===== src/rtl/mem_bus_arbiter_pkg.sv =====
`timescale 1ns/1ps
// -----------------------------------------------------------------------------
// mem_bus_arbiter_pkg
//
// Shared definitions for the two-requester memory bus arbiter:
//   state_t   - arbiter FSM states (idle, I-side line burst, D-side single access)
//   grant_t   - identifies which requester was served most recently
//   idx_width - width of the word-within-line index for a given line length
// -----------------------------------------------------------------------------
package mem_bus_arbiter_pkg;

   typedef enum logic [1:0] {
      ST_IDLE    = 2'd0,
      ST_I_BURST = 2'd1,
      ST_D_ACC   = 2'd2
   } state_t;

   typedef enum logic {
      GNT_I = 1'b0,
      GNT_D = 1'b1
   } grant_t;

   // Index width for a line of line_words words. Never returns 0, so a
   // degenerate one-word line still yields a legal vector.
   function automatic int idx_width(input int line_words);
      return (line_words > 1) ? $clog2(line_words) : 1;
   endfunction

endpackage


===== src/rtl/mem_arb_rr2.sv =====
`timescale 1ns/1ps
// -----------------------------------------------------------------------------
// mem_arb_rr2
//
// Two-way round-robin priority picker. A lone requester always wins; when
// both request, the side that was NOT granted last time wins.
//
// Ports:
//   req_i      in   I-side request
//   req_d      in   D-side request
//   last_grant in   side served by the most recent completed transaction
//   grant_i    out  I-side wins this cycle
//   grant_d    out  D-side wins this cycle (one-hot with grant_i)
// -----------------------------------------------------------------------------
module mem_arb_rr2
   import mem_bus_arbiter_pkg::*;
(
   input  logic   req_i,
   input  logic   req_d,
   input  grant_t last_grant,
   output logic   grant_i,
   output logic   grant_d
);

   always_comb begin
      grant_i = 1'b0;
      grant_d = 1'b0;
      if (req_i && req_d) begin
         if (last_grant == GNT_I) begin
            grant_d = 1'b1;
         end else begin
            grant_i = 1'b1;
         end
      end else begin
         grant_i = req_i;
         grant_d = req_d;
      end
   end

endmodule


===== src/rtl/mem_bus_arbiter.sv =====
`timescale 1ns/1ps
// -----------------------------------------------------------------------------
// mem_bus_arbiter
//
// Shares one word-wide memory port between the I-cache refill engine (burst
// of LINE_WORDS words per line) and the data memory stage (single word).
// Arbitration happens only in IDLE, is round-robin on ties, and is never
// preemptive: a started burst or access always runs to completion.
//
// Ports:
//   clk, rst        clock, asynchronous active-high reset
//   i_req, i_addr   I-side refill request and miss address (line-aligned here)
//   i_wdata_valid   refill word present on i_rdata / i_widx this cycle
//   i_rdata, i_widx refill word and its index within the line
//   i_done          pulse together with the last refill word
//   d_req, d_wen,   D-side request, write enable, byte address, write data;
//   d_addr, d_wdata held stable until d_ack
//   d_rdata, d_ack  D-side read data (0 for writes) and completion pulse
//   mem_cs, mem_we, external access strobe, write enable, byte address,
//   mem_addr,       write data
//   mem_dout
//   mem_din,mem_ack external read data and completion
//
// All outputs are registered. A grant takes one cycle (mem_cs rises in the
// first cycle of the granted state), and every completion returns to IDLE,
// so mem_cs is low for at least one cycle between transactions.
// -----------------------------------------------------------------------------
module mem_bus_arbiter
   import mem_bus_arbiter_pkg::*;
#(
   parameter  int LINE_WORDS = 4,
   parameter  int ADDR_W     = 32,
   parameter  int DATA_W     = 32,
   localparam int IDX_W      = idx_width(LINE_WORDS)
)(
   input  logic              clk,
   input  logic              rst,

   input  logic              i_req,
   input  logic [ADDR_W-1:0] i_addr,
   output logic              i_wdata_valid,
   output logic [DATA_W-1:0] i_rdata,
   output logic [IDX_W-1:0]  i_widx,
   output logic              i_done,

   input  logic              d_req,
   input  logic              d_wen,
   input  logic [ADDR_W-1:0] d_addr,
   input  logic [DATA_W-1:0] d_wdata,
   output logic [DATA_W-1:0] d_rdata,
   output logic              d_ack,

   output logic              mem_cs,
   output logic              mem_we,
   output logic [ADDR_W-1:0] mem_addr,
   output logic [DATA_W-1:0] mem_dout,
   input  logic [DATA_W-1:0] mem_din,
   input  logic              mem_ack
);

   // Byte offset bits covered by one line (word index + 2 byte-select bits).
   localparam int                OFF_W     = IDX_W + 2;
   localparam logic [ADDR_W-1:0] LINE_MASK = {{(ADDR_W-OFF_W){1'b1}}, {OFF_W{1'b0}}};
   localparam logic [IDX_W-1:0]  CNT_LAST  = IDX_W'(LINE_WORDS - 1);

   // ---------------------------------------------------------------------
   // State and registered outputs
   // ---------------------------------------------------------------------
   state_t              state_reg;
   grant_t              last_grant_reg;
   logic [IDX_W-1:0]    cnt_reg;
   logic [ADDR_W-1:0]   base_reg;

   logic                mem_cs_reg;
   logic                mem_we_reg;
   logic [ADDR_W-1:0]   mem_addr_reg;
   logic [DATA_W-1:0]   mem_dout_reg;
   logic                i_wdata_valid_reg;
   logic [DATA_W-1:0]   i_rdata_reg;
   logic [IDX_W-1:0]    i_widx_reg;
   logic                i_done_reg;
   logic [DATA_W-1:0]   d_rdata_reg;
   logic                d_ack_reg;

   // ---------------------------------------------------------------------
   // Arbitration
   // ---------------------------------------------------------------------
   logic grant_i;
   logic grant_d;

   mem_arb_rr2 u_rr2 (
      .req_i      (i_req),
      .req_d      (d_req),
      .last_grant (last_grant_reg),
      .grant_i    (grant_i),
      .grant_d    (grant_d)
   );

   // ---------------------------------------------------------------------
   // Burst address generation
   // ---------------------------------------------------------------------
   logic [IDX_W-1:0]  cnt_next;
   logic [ADDR_W-1:0] line_base_next;
   logic [ADDR_W-1:0] word_off_next;
   logic [ADDR_W-1:0] burst_addr_next;

   always_comb begin
      cnt_next       = cnt_reg + IDX_W'(1);
      line_base_next = i_addr & LINE_MASK;
      word_off_next  = '0;
      word_off_next[OFF_W-1:2] = cnt_next;
      // base is line aligned, so adding the offset never carries out of
      // the line; the wrapped index on the final word points back at base.
      burst_addr_next = base_reg + word_off_next;
   end

   // ---------------------------------------------------------------------
   // FSM, counter and output registers
   // ---------------------------------------------------------------------
   always_ff @(posedge clk or posedge rst) begin
      if (rst) begin
         state_reg         <= ST_IDLE;
         last_grant_reg    <= GNT_I;
         cnt_reg           <= '0;
         base_reg          <= '0;
         mem_cs_reg        <= 1'b0;
         mem_we_reg        <= 1'b0;
         mem_addr_reg      <= '0;
         mem_dout_reg      <= '0;
         i_wdata_valid_reg <= 1'b0;
         i_rdata_reg       <= '0;
         i_widx_reg        <= '0;
         i_done_reg        <= 1'b0;
         d_rdata_reg       <= '0;
         d_ack_reg         <= 1'b0;
      end else begin
         // Completion strobes are single-cycle pulses.
         i_wdata_valid_reg <= 1'b0;
         i_done_reg        <= 1'b0;
         d_ack_reg         <= 1'b0;

         unique case (state_reg)
            ST_IDLE: begin
               // mem_ack here belongs to no access and is ignored.
               if (grant_d) begin
                  state_reg    <= ST_D_ACC;
                  mem_cs_reg   <= 1'b1;
                  mem_we_reg   <= d_wen;
                  mem_addr_reg <= d_addr;
                  mem_dout_reg <= d_wdata;
               end else if (grant_i) begin
                  state_reg    <= ST_I_BURST;
                  cnt_reg      <= '0;
                  base_reg     <= line_base_next;
                  mem_cs_reg   <= 1'b1;
                  mem_we_reg   <= 1'b0;
                  mem_addr_reg <= line_base_next;
                  mem_dout_reg <= '0;
               end
            end

            ST_D_ACC: begin
               // The requester holds d_wen/d_addr/d_wdata stable, so the
               // values captured at grant remain the ones being driven.
               if (mem_ack) begin
                  d_ack_reg      <= 1'b1;
                  d_rdata_reg    <= mem_we_reg ? '0 : mem_din;
                  last_grant_reg <= GNT_D;
                  mem_cs_reg     <= 1'b0;
                  mem_we_reg     <= 1'b0;
                  state_reg      <= ST_IDLE;
               end
            end

            ST_I_BURST: begin
               if (mem_ack) begin
                  i_wdata_valid_reg <= 1'b1;
                  i_rdata_reg       <= mem_din;
                  i_widx_reg        <= cnt_reg;
                  cnt_reg           <= cnt_next;
                  mem_addr_reg      <= burst_addr_next;
                  if (cnt_reg == CNT_LAST) begin
                     // cnt_next has wrapped to zero, ready for the next line.
                     i_done_reg     <= 1'b1;
                     last_grant_reg <= GNT_I;
                     mem_cs_reg     <= 1'b0;
                     state_reg      <= ST_IDLE;
                  end
               end
            end

            default: begin
               state_reg  <= ST_IDLE;
               mem_cs_reg <= 1'b0;
               mem_we_reg <= 1'b0;
            end
         endcase
      end
   end

   // ---------------------------------------------------------------------
   // Output wiring
   // ---------------------------------------------------------------------
   assign mem_cs        = mem_cs_reg;
   assign mem_we        = mem_we_reg;
   assign mem_addr      = mem_addr_reg;
   assign mem_dout      = mem_dout_reg;
   assign i_wdata_valid = i_wdata_valid_reg;
   assign i_rdata       = i_rdata_reg;
   assign i_widx        = i_widx_reg;
   assign i_done        = i_done_reg;
   assign d_rdata       = d_rdata_reg;
   assign d_ack         = d_ack_reg;

endmodule


===== config.mk =====
export PLATFORM = asap7
export DESIGN_NAME = mem_bus_arbiter
export DESIGN_NICKNAME = d
export VERILOG_FILES = /design/src/rtl/mem_bus_arbiter_pkg.sv /design/src/rtl/mem_arb_rr2.sv /design/src/rtl/mem_bus_arbiter.sv
export SDC_FILE = /design/constraint.sdc
export NUM_CORES = 1
export LEC_CHECK = 0
export BUFFER_PORTS_ARGS = -buffer_cell BUFx2_ASAP7_75t_R
export CAP_MARGIN = 20
export CELL_PAD_IN_SITES_DETAIL_PLACEMENT = 1
export CELL_PAD_IN_SITES_GLOBAL_PLACEMENT = 1
export CORE_MARGIN = 1
export CORE_UTILIZATION = 42
export CORNER = BC
export DETAILED_ROUTE_END_ITERATION = 8
export PLACE_DENSITY = 0.84
export SLEW_MARGIN = 10
export SYNTH_ARGS = -nofsm -noshare
export SYNTH_HDL_FRONTEND = slang
export SYNTH_SLANG_ARGS = --single-unit

===== constraint.sdc =====
# times in ps, capacitances in fF
create_clock -name clk -period 490 [get_ports clk]
set_clock_uncertainty 15 [all_clocks]
set_input_delay 73.5 -clock clk [delete_from_list [all_inputs] [get_ports clk]]
set_output_delay 73.5 -clock clk [all_outputs]
set_load 5 [all_outputs]

==> flow_summary_export.csv, run 1 <==
group,metric,value,unit
cells_and_area,antenna_cells,0,
sta,fin_setup_tns,0,ps
sta,slew_headroom,0.249,
routing,firstDrtPassIters,3,
die,initial_utilization,0.425,
synthesis,postSynth.asyncResetShare,1.00,
synthesis,yosys-top-cells-count,"168 x DFFASRHQNx1, 140 x INVx1, 66 x OA21x2",
hold_path,holdPathStages,2,
clock_tree,numCtsBuffers,17,
sta,hold_violations,0,
synthesis,synth.most_common_cell,"DFFASRHQNx1",
synthesis,synth-adder-area-share,0,
cells_and_area,fillers,1932,
setup_path,crit_path_max_incr_delay,86,ps
sta,rsz0062_at_grt,"no",
global_routing,grt_usage,0.101,
setup_path,endpoint_kind,"flip-flop",
global_routing,grt_overflow,0,
routing,viasPerCell,6.80,
hold_path,holdCritStartpoint,"d_addr[1]",
sta,fin_crit_sh,0.649,
synthesis,yosys.area.top_type,"DFFASRHQNx1",
placement,dpl.hpwl,2040,µm
synthesis,yosysTopAreaCellShare,0.548,
die,ioPinCount,269,
synthesis,synth-simple-area-share,0.0861,
cells_and_area,multiInputGateArea,41.2,µm²
placement,portBuffers,264,
die,die_w,18.6,µm
clock_tree,cts_tree,"built",
setup_path,crit_type,"flip-flop to flip-flop",
routing,avgRoutedWirePerCell,2.28,µm
placement,place_inst,1250,
setup_path,cp.arrival,349,ps
setup_path,cp_cell_sequence,"BUFx3 > AND2x2 > OR4x2 > NAND2x1 > OA21x2",
routing,drt-total-wl,2920,µm
setup_path,r2r_setup_slack,172,ps
setup_path,rr_worst_depth,5,
run_status,status,"finished clean",
clock_tree,clock_latency,62,ps
clock_tree,clockBufferDepth,2,
die,num_rows,61,
routing,m3WireLength,1310,µm
hold_path,hp-class,"input port to flip-flop",
sta,period_needed,318,ps
synthesis,synth_comb_area_leader,"compound AO/OA/AOI/OAI gates",
synthesis,synth_ff_type,"DFFASRHQNx1",
cells_and_area,final_nets,1281,
clock_tree,clockRootBuffer,"BUFx4",
synthesis,synthDistinctLibCells,33,
setup_path,cp_max_fo,58,
hold_path,min_to,"mem_addr[1]",
global_routing,grt_pass1_wl,4480,µm
power,p_leak,64.3,nW
power,cellPowerDensity,20800,mW/mm²
global_routing,grt_pass1_vias,8114,
setup_path,worstPathRequired,521,ps
synthesis,synth_compound_area_frac,0.267,
synthesis,syn_inst,745,
die,die_h,18.6,µm
routing,wl_m4,394,µm
routing,wl_m2,1100,µm
setup_path,r2r-start,"last_grant_reg",
clock_tree,postCtsResizedCells,0,
sta,tightestPinTransition,240,ps
cells_and_area,finalCoreUtilization,0.542,
setup_path,cp_slowest_cell,"OR4x2",
clock_tree,cts_htree_levels,4,
synthesis,yosys-top-cells-area,"DFFASRHQNx1 55%, OA21x2 5.8%, INVx1 5.3%",
setup_path,startpoint_type,"flip-flop",
setup_path,rr_endpoint,"base_reg[6]",
synthesis,avgSynthCellArea,0.156,µm²
sta,fmax,3.14,GHz
synthesis,synth_xor_area_frac,0.00138,
job,maxCapViolations,0,
clock_tree,cts.sinks,168,
synthesis,yosys_warnings,1,
synthesis,ys_seq_elements,168,
synthesis,yosysSeqAreaShare,0.548,
cells_and_area,regArea,63.7,µm²
cells_and_area,syn2layout_area_growth,27.3,%
routing,antenna_left,0,
setup_path,cp_top_family,"simple AND/OR/NAND/NOR gates",
sta,hold_ws,7.07,ps
sta,setup_viol,0,
sta,finalMaxSlewViolations,0,
clock_tree,postCtsSetupBuffers,0,
setup_path,critPathBufInv,1,
power,ir_drop,9.28,mV
clock_tree,hold_buffers,0,
setup_path,cp.depth,5,
clock_tree,clk_pin_slew_worst_paths,13,ps
cells_and_area,drive_gt1_frac,0.409,
die,core_area,273,µm²
placement,gp_congestion,0.541,
routing,remaining_drc_errors,0,
cells_and_area,finalNonFillerCells,1282,
routing,drtIter0Drc,184,
synthesis,post_synth_instance_area,116,µm²
routing,vias,8712,
global_routing,grt_max_degree,65,
die,fp.dieArea,347,µm²
==> worst max path at each step <==
stage	from	slack (ps)	to
floorplan	rst	86	base_reg[10]
global placement	d_req	160	base_reg[5]
detailed placement	d_req	158	base_reg[13]
CTS	mem_we	170	mem_we
global route	mem_we	160	mem_we
finish	last_grant_reg	172	base_reg[6]
==> area by class of cell <==
cell class | instances | area share
Clock inverter | 11 | 0.00848
Tap cell | 122 | 0.0241
Timing Repair Buffer | 272 | 0.136
Multi-Input combinational cell | 375 | 0.279
Inverter | 145 | 0.0441
Sequential cell | 168 | 0.431
Tie cell | 168 | 0.0497
Clock buffer | 21 | 0.0283
==> logic make-up after synthesis <==
| logic type | Yosys count |
|---|---|
| AOI/OAI and AO/OA | 261 |
| buffers and inverters | 201 |
| DFF | 168 |
| and+or+nand+nor | 113 |
| xor gates and xnor gates | 1 |
| other | 1 |
==> layout by cell type (no fill, tap or decap), types with 2 or more instances in the layout <==
| master | netlist | layout |
|---|---|---|
| INVx5 | 0 | 4 |
| INVx1 | 140 | 139 |
| BUFx10 | 0 | 17 |
| AOI21x1 | 2 | 2 |
| AOI211x1 | 28 | 28 |
| INVx2 | 2 | 2 |
| OAI22x1 | 28 | 28 |
| OR2x2 | 35 | 35 |
| BUFx2 | 37 | 264 |
| DFFASRHQNx1 | 168 | 168 |
| TIEHIx1 | 1 | 168 |
| OR3x1 | 3 | 3 |
| AO21x2 | 29 | 29 |
| INVx4 | 2 | 6 |
| INVx3 | 1 | 4 |
| BUFx8 | 0 | 2 |
| OAI21x1 | 4 | 4 |
| BUFx3 | 9 | 6 |
| BUFx12 | 0 | 2 |
| OA21x2 | 66 | 66 |
| AO22x1 | 34 | 34 |
| AND3x1 | 34 | 34 |
| OA211x2 | 29 | 29 |
| AOI22x1 | 2 | 2 |
| AO21x1 | 37 | 37 |
| NOR2x1 | 2 | 2 |
| AND2x2 | 3 | 3 |
| NAND2x1 | 32 | 32 |
==> metrics by stage <==
step / setup WS [ps] / instance area, µm² / total power [W]
2_1_floorplan: 85.5 / 123 / 0.00227
3_3_place_gp: 160 / 142 / 0.00260
3_5_place_dp: 158 / 142 / 0.00262
4_1_cts: 170 / 148 / 0.00309
5_1_grt: 160 / 148 / 0.00318
6_report: 172 / 148 / 0.00308
==> worst register-to-register path, stage delays in order (launching register included) <==
cell and delay (ps):
DFFASRHQNx1 40, BUFx3 34, AND2x2 32, OR4x2 86, NAND2x1 76, OA21x2 20
==> report_power, final <==
group / switching, W / total, W / internal [W]
Clock: 0.000212 / 0.000465 / 0.000253
Combinational: 0.000928 / 0.00158 / 0.000652
Sequential: 0.000147 / 0.00103 / 0.000883
==> routing by layer <==
layer,GRT usage,vias up,share of wire
M7,0,-,0
M6,0,0,0
M5,0.0249,0,0.038
M4,0.0451,126,0.14
M3,0.189,624,0.45
M2,0.245,4853,0.38
M1,-,3109,-
No activity file was read; power rests on OpenSTA's default activity.
==> run 2: changes to the inputs <==
--- a/config.mk
+++ b/config.mk
@@ -5,15 +5,16 @@
 export SDC_FILE = /design/constraint.sdc
 export NUM_CORES = 1
 export LEC_CHECK = 0
+export ABC_AREA = 1
 export BUFFER_PORTS_ARGS = -buffer_cell BUFx2_ASAP7_75t_R
 export CAP_MARGIN = 20
 export CELL_PAD_IN_SITES_DETAIL_PLACEMENT = 1
 export CELL_PAD_IN_SITES_GLOBAL_PLACEMENT = 1
 export CORE_MARGIN = 1
-export CORE_UTILIZATION = 42
+export CORE_UTILIZATION = 38
 export CORNER = BC
 export DETAILED_ROUTE_END_ITERATION = 8
-export PLACE_DENSITY = 0.84
+export PLACE_DENSITY = 0.8
 export SLEW_MARGIN = 10
 export SYNTH_ARGS = -nofsm -noshare
 export SYNTH_HDL_FRONTEND = slang
==> constraint.sdc (replaced) <==
# times in ps, capacitances in fF
create_clock -name clk -period 280 [get_ports clk]
set_clock_uncertainty 15 [all_clocks]
set_input_delay 42 -clock clk [delete_from_list [all_inputs] [get_ports clk]]
set_output_delay 42 -clock clk [all_outputs]
set_load 5 [all_outputs]
==> run 2 against run 1 <==
Against the previous run:
- area after synthesis is 4.4% higher
- sequential power is 70% higher
- register-to-register slack worse by 140 ps
- final cell count is 31% higher
- global-route usage is 0.91 points higher
- synthesized cell count is 12% higher
- sequential cell count stayed put
- clock-buffer cell count is 1 higher
- non-clock buffer count is 290 higher
- critical path depth is 1 higher
==> flow_summary_export.csv, run 2 <==
group,metric,value,unit
synthesis,avgSynthCellArea,0.145,µm²
global_routing,grt_pass1_vias,10400,
die,num_rows,65,
die,fp.dieArea,394,µm²
power,p_leak,82.3,nW
synthesis,postSynth.asyncResetShare,1.00,
clock_tree,cts.sinks,168,
global_routing,grt_usage,0.110,
routing,viasPerCell,6.16,
job,maxCapViolations,0,
routing,avgRoutedWirePerCell,2.12,µm
synthesis,synth_ff_type,"DFFASRHQNx1",
clock_tree,cts_htree_levels,4,
sta,setup_viol,0,
clock_tree,clk_pin_slew_worst_paths,15,ps
sta,fin_setup_tns,0,ps
synthesis,yosys-top-cells-count,"168 x DFFASRHQNx1, 146 x INVx1, 130 x NAND2x1",
setup_path,startpoint_type,"flip-flop",
synthesis,yosys-top-cells-area,"DFFASRHQNx1 53%, NAND2x1 9.4%, AOI21x1 5.7%",
power,seqPwrFrac,0.313,
routing,drtIter0Drc,172,
placement,gp_congestion,0.547,
routing,remaining_drc_errors,0,
clock_tree,clock_latency,64,ps
power,swShare,0.442,
cells_and_area,drive_gt1_frac,0.410,
setup_path,cp_max_fo,28,
sta,hold_violations,0,
hold_path,hp-class,"input port to flip-flop",
sta,finalMaxSlewViolations,0,
sta,fmax,4.00,GHz
setup_path,worstPathRequired,311,ps
die,die_w,19.9,µm
die,die_h,19.9,µm
synthesis,yosysTopAreaCellShare,0.525,
global_routing,grt_max_degree,65,
sta,fin_crit_sh,0.892,
power,ir_drop,8.39,mV
sta,tightestPinTransition,111,ps
cells_and_area,finalNonFillerCells,1675,
placement,portBuffers,264,
global_routing,grt_overflow,0,
die,initial_utilization,0.388,
routing,vias,10300,
cells_and_area,final_cell_mix,"541 x BUFx2, 168 x DFFASRHQNx1, 168 x TIEHIx1, 145 x INVx1, 129 x NAND2x1",
run_status,status,"finished clean",
synthesis,synth.most_common_cell,"DFFASRHQNx1",
cells_and_area,final_nets,1667,
sta,rsz0062_at_grt,"no",
synthesis,yosysSeqAreaShare,0.525,
synthesis,synthDistinctLibCells,24,
clock_tree,clockRootBuffer,"BUFx4",
power,finalPower,0.00559,W
power,p_int,0.00312,W
routing,drt-total-wl,3550,µm
power,p_comb_frac,0.548,
cells_and_area,syn2layout_area_growth,45.0,%
synthesis,syn_inst,836,
synthesis,yosys.area.top_type,"DFFASRHQNx1",
placement,dpl.hpwl,2200,µm
routing,antenna_left,0,
clock_tree,cts_tree,"built",
clock_tree,numCtsBuffers,17,
routing,firstDrtPassIters,4,
cells_and_area,final_common_cell,"BUFx2",
cells_and_area,antenna_cells,0,
global_routing,grt_pass1_wl,5480,µm
power,switchingPower,0.00247,W
sta,period_needed,250,ps
clock_tree,postCtsSetupBuffers,0,
setup_path,cp.arrival,281,ps
die,ioPinCount,269,
power,p_clk_frac,0.140,
synthesis,post_synth_instance_area,121,µm²
clock_tree,postCtsResizedCells,0,
placement,place_inst,1369,
clock_tree,clockBufferDepth,2,
synthesis,ys_seq_elements,168,
power,cellPowerDensity,31800,mW/mm²
setup_path,endpoint_kind,"flip-flop",
clock_tree,hold_buffers,267,
setup_path,crit_type,"flip-flop to flip-flop",
sta,slew_headroom,0.652,
synthesis,yosys_warnings,1,
die,core_area,313,µm²
-- run 2: cell types whose count changed in the layout (fill, tap and decap cells not counted), moves of 34 or more --
cell | previous run | this run
BUFx2 | 264 | 541
NAND2x1 | 32 | 129
OR2x2 | 35 | 1
AOI21x1 | 2 | 59
OA21x2 | 66 | 29
-- run 2: cell type report --
class | instances | area, µm²
fill | 2356 | 137
clock inverter | 9 | 1.01
sequential | 168 | 63.7
inverter | 150 | 6.66
tap | 130 | 3.79
tie | 168 | 7.35
multi-input combinational | 466 | 47.1
clock buffer | 22 | 4.10
timing repair buffer | 562 | 42.0
-- run 2: worst paths after layout --
path	cells past startpoint	startpoint	slack (ps)	end
setup / recovery	6	state_reg[0]	30	mem_addr[27]
hold / removal	4	i_addr[12]	3	base_reg[12]
setup reg to reg	6	state_reg[0]	30	mem_addr[27]
hold reg to reg	1	last_grant_reg	31	last_grant_reg
max in group asynchronous	5	rst	151	d_rdata[6]
min in group asynchronous	4	rst	5	d_rdata[15]
-- run 2: kinds of logic after synthesis --
family                 Yosys count  synth area share
flip-flops                     168             0.525
AO/OA/AOI/OAI                  200             0.176
AND/OR/NAND/NOR                265             0.211
XOR/XNOR                         1           0.00132
other                            1          0.000361
buffers and inverters          201            0.0859
-- run 2: per-layer routing --
layer  vias to the layer above  part of all wire  global-route usage  wire [µm]
M5                           0             0.041              0.0266        146
M3                         635              0.52               0.245       1860
M2                        5660              0.33               0.230       1180
M7                           -                 0                   0          0
M4                         151              0.10              0.0332        357
M1                        3870                 -                   -          -
M6                           0                 0                   0          0
-- run 2: metrics by stage --
stage | hold slack (ps) | util | area [µm²] | worst slack, ps
floorplan | 26.5 | - | 129 | 57.3
global placement | 29.1 | 0.481 | 151 | 39.9
finish | 3.50 | 0.562 | 176 | 30.2
CTS | 0.0262 | 0.560 | 175 | 33.0
global route | 0.0219 | 0.562 | 176 | 18.8
detailed placement | 30.0 | 0.481 | 151 | 36.2
-- run 2: worst max-delay path: stages, from the launching register on --
cell and delay [ps]:
DFFASRHQNx1 55, AND2x2 28, INVx2 14, AOI21x1 18, NOR2x2 28, INVx3 41
AOI21x1 16
-- run 2: power groups by stage --
stage          clock (W)  sequential, W  combinational (W)
2_1_floorplan          0        0.00174            0.00218
3_3_place_gp           0        0.00175            0.00281
5_1_grt         0.000814        0.00177            0.00319
4_1_cts         0.000791        0.00174            0.00303
6_report        0.000780        0.00175            0.00306
3_5_place_dp           0        0.00176            0.00284
==> run 3: changes to the inputs <==
--- a/config.mk
+++ b/config.mk
@@ -10,11 +10,12 @@
 export CAP_MARGIN = 20
 export CELL_PAD_IN_SITES_DETAIL_PLACEMENT = 1
 export CELL_PAD_IN_SITES_GLOBAL_PLACEMENT = 1
-export CORE_MARGIN = 1
-export CORE_UTILIZATION = 38
+export CORE_MARGIN = 2
+export CORE_UTILIZATION = 39
 export CORNER = BC
+export CTS_BUF_LIST = BUFx2_ASAP7_75t_R BUFx4_ASAP7_75t_R BUFx8_ASAP7_75t_R
 export DETAILED_ROUTE_END_ITERATION = 8
-export PLACE_DENSITY = 0.8
+export PLACE_DENSITY = 0.82
 export SLEW_MARGIN = 10
 export SYNTH_ARGS = -nofsm -noshare
 export SYNTH_HDL_FRONTEND = slang
==> run 3 against run 2 <==
Against the previous run:
- worst setup slack gained 2.4 ps
- global-route usage decreased by 1.4 points
- non-clock buffer count fell by 51
- largest power group unchanged
- routed wire length grew 10%
- largest cell class unchanged
==> flow_summary_export.csv, run 3 (synthesis gave the netlist of run 2 again) <==
group,metric,value,unit
global_routing,grt_max_degree,38,
sta,period_needed,247,ps
clock_tree,numCtsBuffers,17,
routing,firstDrtPassIters,4,
die,core_area,303,µm²
hold_path,hp-class,"input port to flip-flop",
die,fp.dieArea,468,µm²
global_routing,grt_usage,0.0967,
routing,drt-total-wl,3900,µm
cells_and_area,drive_gt1_frac,0.389,
global_routing,grtUsagem4,0.0353,
setup_path,cp_max_fo,28,
clock_tree,clk_pin_slew_worst_paths,14,ps
clock_tree,clockBufferDepth,2,
power,finalPower,0.00536,W
sta,fin_setup_tns,0,ps
setup_path,crit_path_max_incr_delay,55,ps
global_routing,grt.busiest_layer,"M3",
setup_path,startpoint_type,"flip-flop",
cells_and_area,final_cell_mix,"484 x BUFx2, 168 x DFFASRHQNx1, 168 x TIEHIx1, 145 x INVx1, 129 x NAND2x1",
setup_path,worstPathRequired,308,ps
placement,place_area,151,µm²
die,num_rows,64,
setup_path,cp_slowest_cell,"DFFASRHQNx1",
setup_path,critPathMostFrequentCell,"AOI21x1",
setup_path,critPathBufInv,2,
global_routing,use_m3,0.209,
sta,fin_crit_sh,0.884,
routing,avgRoutedWirePerCell,2.41,µm
sta,hold_violations,0,
routing,viasPerCell,6.40,
cells_and_area,final_cell_area,171,µm²
sta,tightestPinTransition,118,ps
cells_and_area,final_nets,1616,
run_status,status,"finished clean",
sta,rsz0062_at_grt,"no",
sta,finalMaxSlewViolations,0,
cells_and_area,finalCoreUtilization,0.563,
clock_tree,clockRootBuffer,"BUFx4",
placement,dpl.hpwl,2490,µm
cells_and_area,antenna_cells,0,
placement,portBuffers,264,
cells_and_area,fillers,2272,
clock_tree,postCtsSetupBuffers,0,
die,ioPinCount,269,
placement,gp_congestion,0.565,
routing,vias,10400,
sta,slew_headroom,0.633,
die,initial_utilization,0.400,
routing,antenna_left,0,
global_routing,globalRoutem2Util,0.198,
clock_tree,cts.sinks,168,
routing,drtIter0Drc,155,
cells_and_area,syn2layout_area_growth,40.8,%
global_routing,grt_pass1_wl,5630,µm
die,die_w,21.6,µm
global_routing,grt_pass1_vias,9771,
job,maxCapViolations,0,
routing,remaining_drc_errors,0,
global_routing,grt_overflow,0,
setup_path,endpoint_kind,"flip-flop",
power,p_leak,78.6,nW
power,cellPowerDensity,31400,mW/mm²
die,die_h,21.6,µm
clock_tree,cts_tree,"built",
sta,fmax,4.04,GHz
clock_tree,cts_htree_levels,4,
setup_path,crit_type,"flip-flop to flip-flop",
clock_tree,clock_latency,60,ps
cells_and_area,final_common_cell,"BUFx2",
setup_path,cp_top_family,"simple AND/OR/NAND/NOR gates",
sta,setup_viol,0,
setup_path,cp.arrival,275,ps
power,ir_drop,6.73,mV
setup_path,cp_cell_sequence,"AND2x2 > INVx2 > AOI21x1 > NOR2x2 > INVx3 > AOI21x1",
## run 3: cell count changes in the layout (fill, tap and decap cells not counted), sizes merged
| cell | delta |
|---|---|
| BUF | -53 |
| CKINVDC | -1 |
## run 3: stage by stage
stage / worst slack, ps / std cells / hold slack [ps]
after floorplan: 57.3 / 1003 / 26.5
after global placement: 43.9 / 1372 / 28.6
after detailed placement: 39.7 / 1372 / 29.1
after CTS: 36.6 / 1604 / 0.0412
after global routing: 23.1 / 1619 / -0.269
final: 32.6 / 1619 / 4.03
## run 3: path summary, 6_finish.rpt
| check | from | end | slack, ps | cells past startpoint |
|---|---|---|---|---|
| max in group asynchronous | rst | base_reg[28] | 164 | 5 |
| worst min register to register | last_grant_reg | last_grant_reg | 29 | 1 |
| worst max-delay path | state_reg[0] | mem_addr[28] | 33 | 6 |
| worst max register to register | state_reg[0] | mem_addr[28] | 33 | 6 |
| worst min-delay path | mem_din[27] | d_rdata[27] | 4 | 4 |
| min in group asynchronous | rst | mem_addr[14] | 9 | 4 |
## run 3: routing by layer
| metal | wire, µm | vias up |
|---|---|---|
| M5 | 193 | 2 |
| M7 | 0 | - |
| M1 | - | 3765 |
| M2 | 1280 | 5673 |
| M3 | 1980 | 761 |
| M4 | 448 | 164 |
| M6 | 0 | 0 |
## run 3: worst register-to-register path, delay by kind of cell (launching register included)
kind | cells | stage delay, ps
AO/OA/AOI/OAI | 2 | 50
buffers and inverters | 2 | 54
flip-flops | 1 | 55
AND/OR/NAND/NOR | 2 | 56
## run 3: what timing repair did
action                                 CTS  global route
endpoints found under the hold margin  189            17
hold buffers                           204            15
gates resized for setup                  0             0
## run 3: area by class of cell
type                    count  area, µm²  area share
well taps                 128       3.73      0.0219
repair buffers            511       38.1       0.223
tie cells                 168       7.35      0.0431
clock buffers              20       3.32      0.0195
flip-flops and latches    168       63.7       0.373
clock inverters             8      0.627     0.00367
inverters                 150       6.66      0.0390
multi-input cells         466       47.1       0.276
## run 3: power by group
group	internal, W	leakage, nW	total, W	switching (W)
Clock	0.000319	3.30	0.000645	0.000326
Sequential	0.00154	19.3	0.00175	0.000206
Combinational	0.00107	56.1	0.00297	0.00190
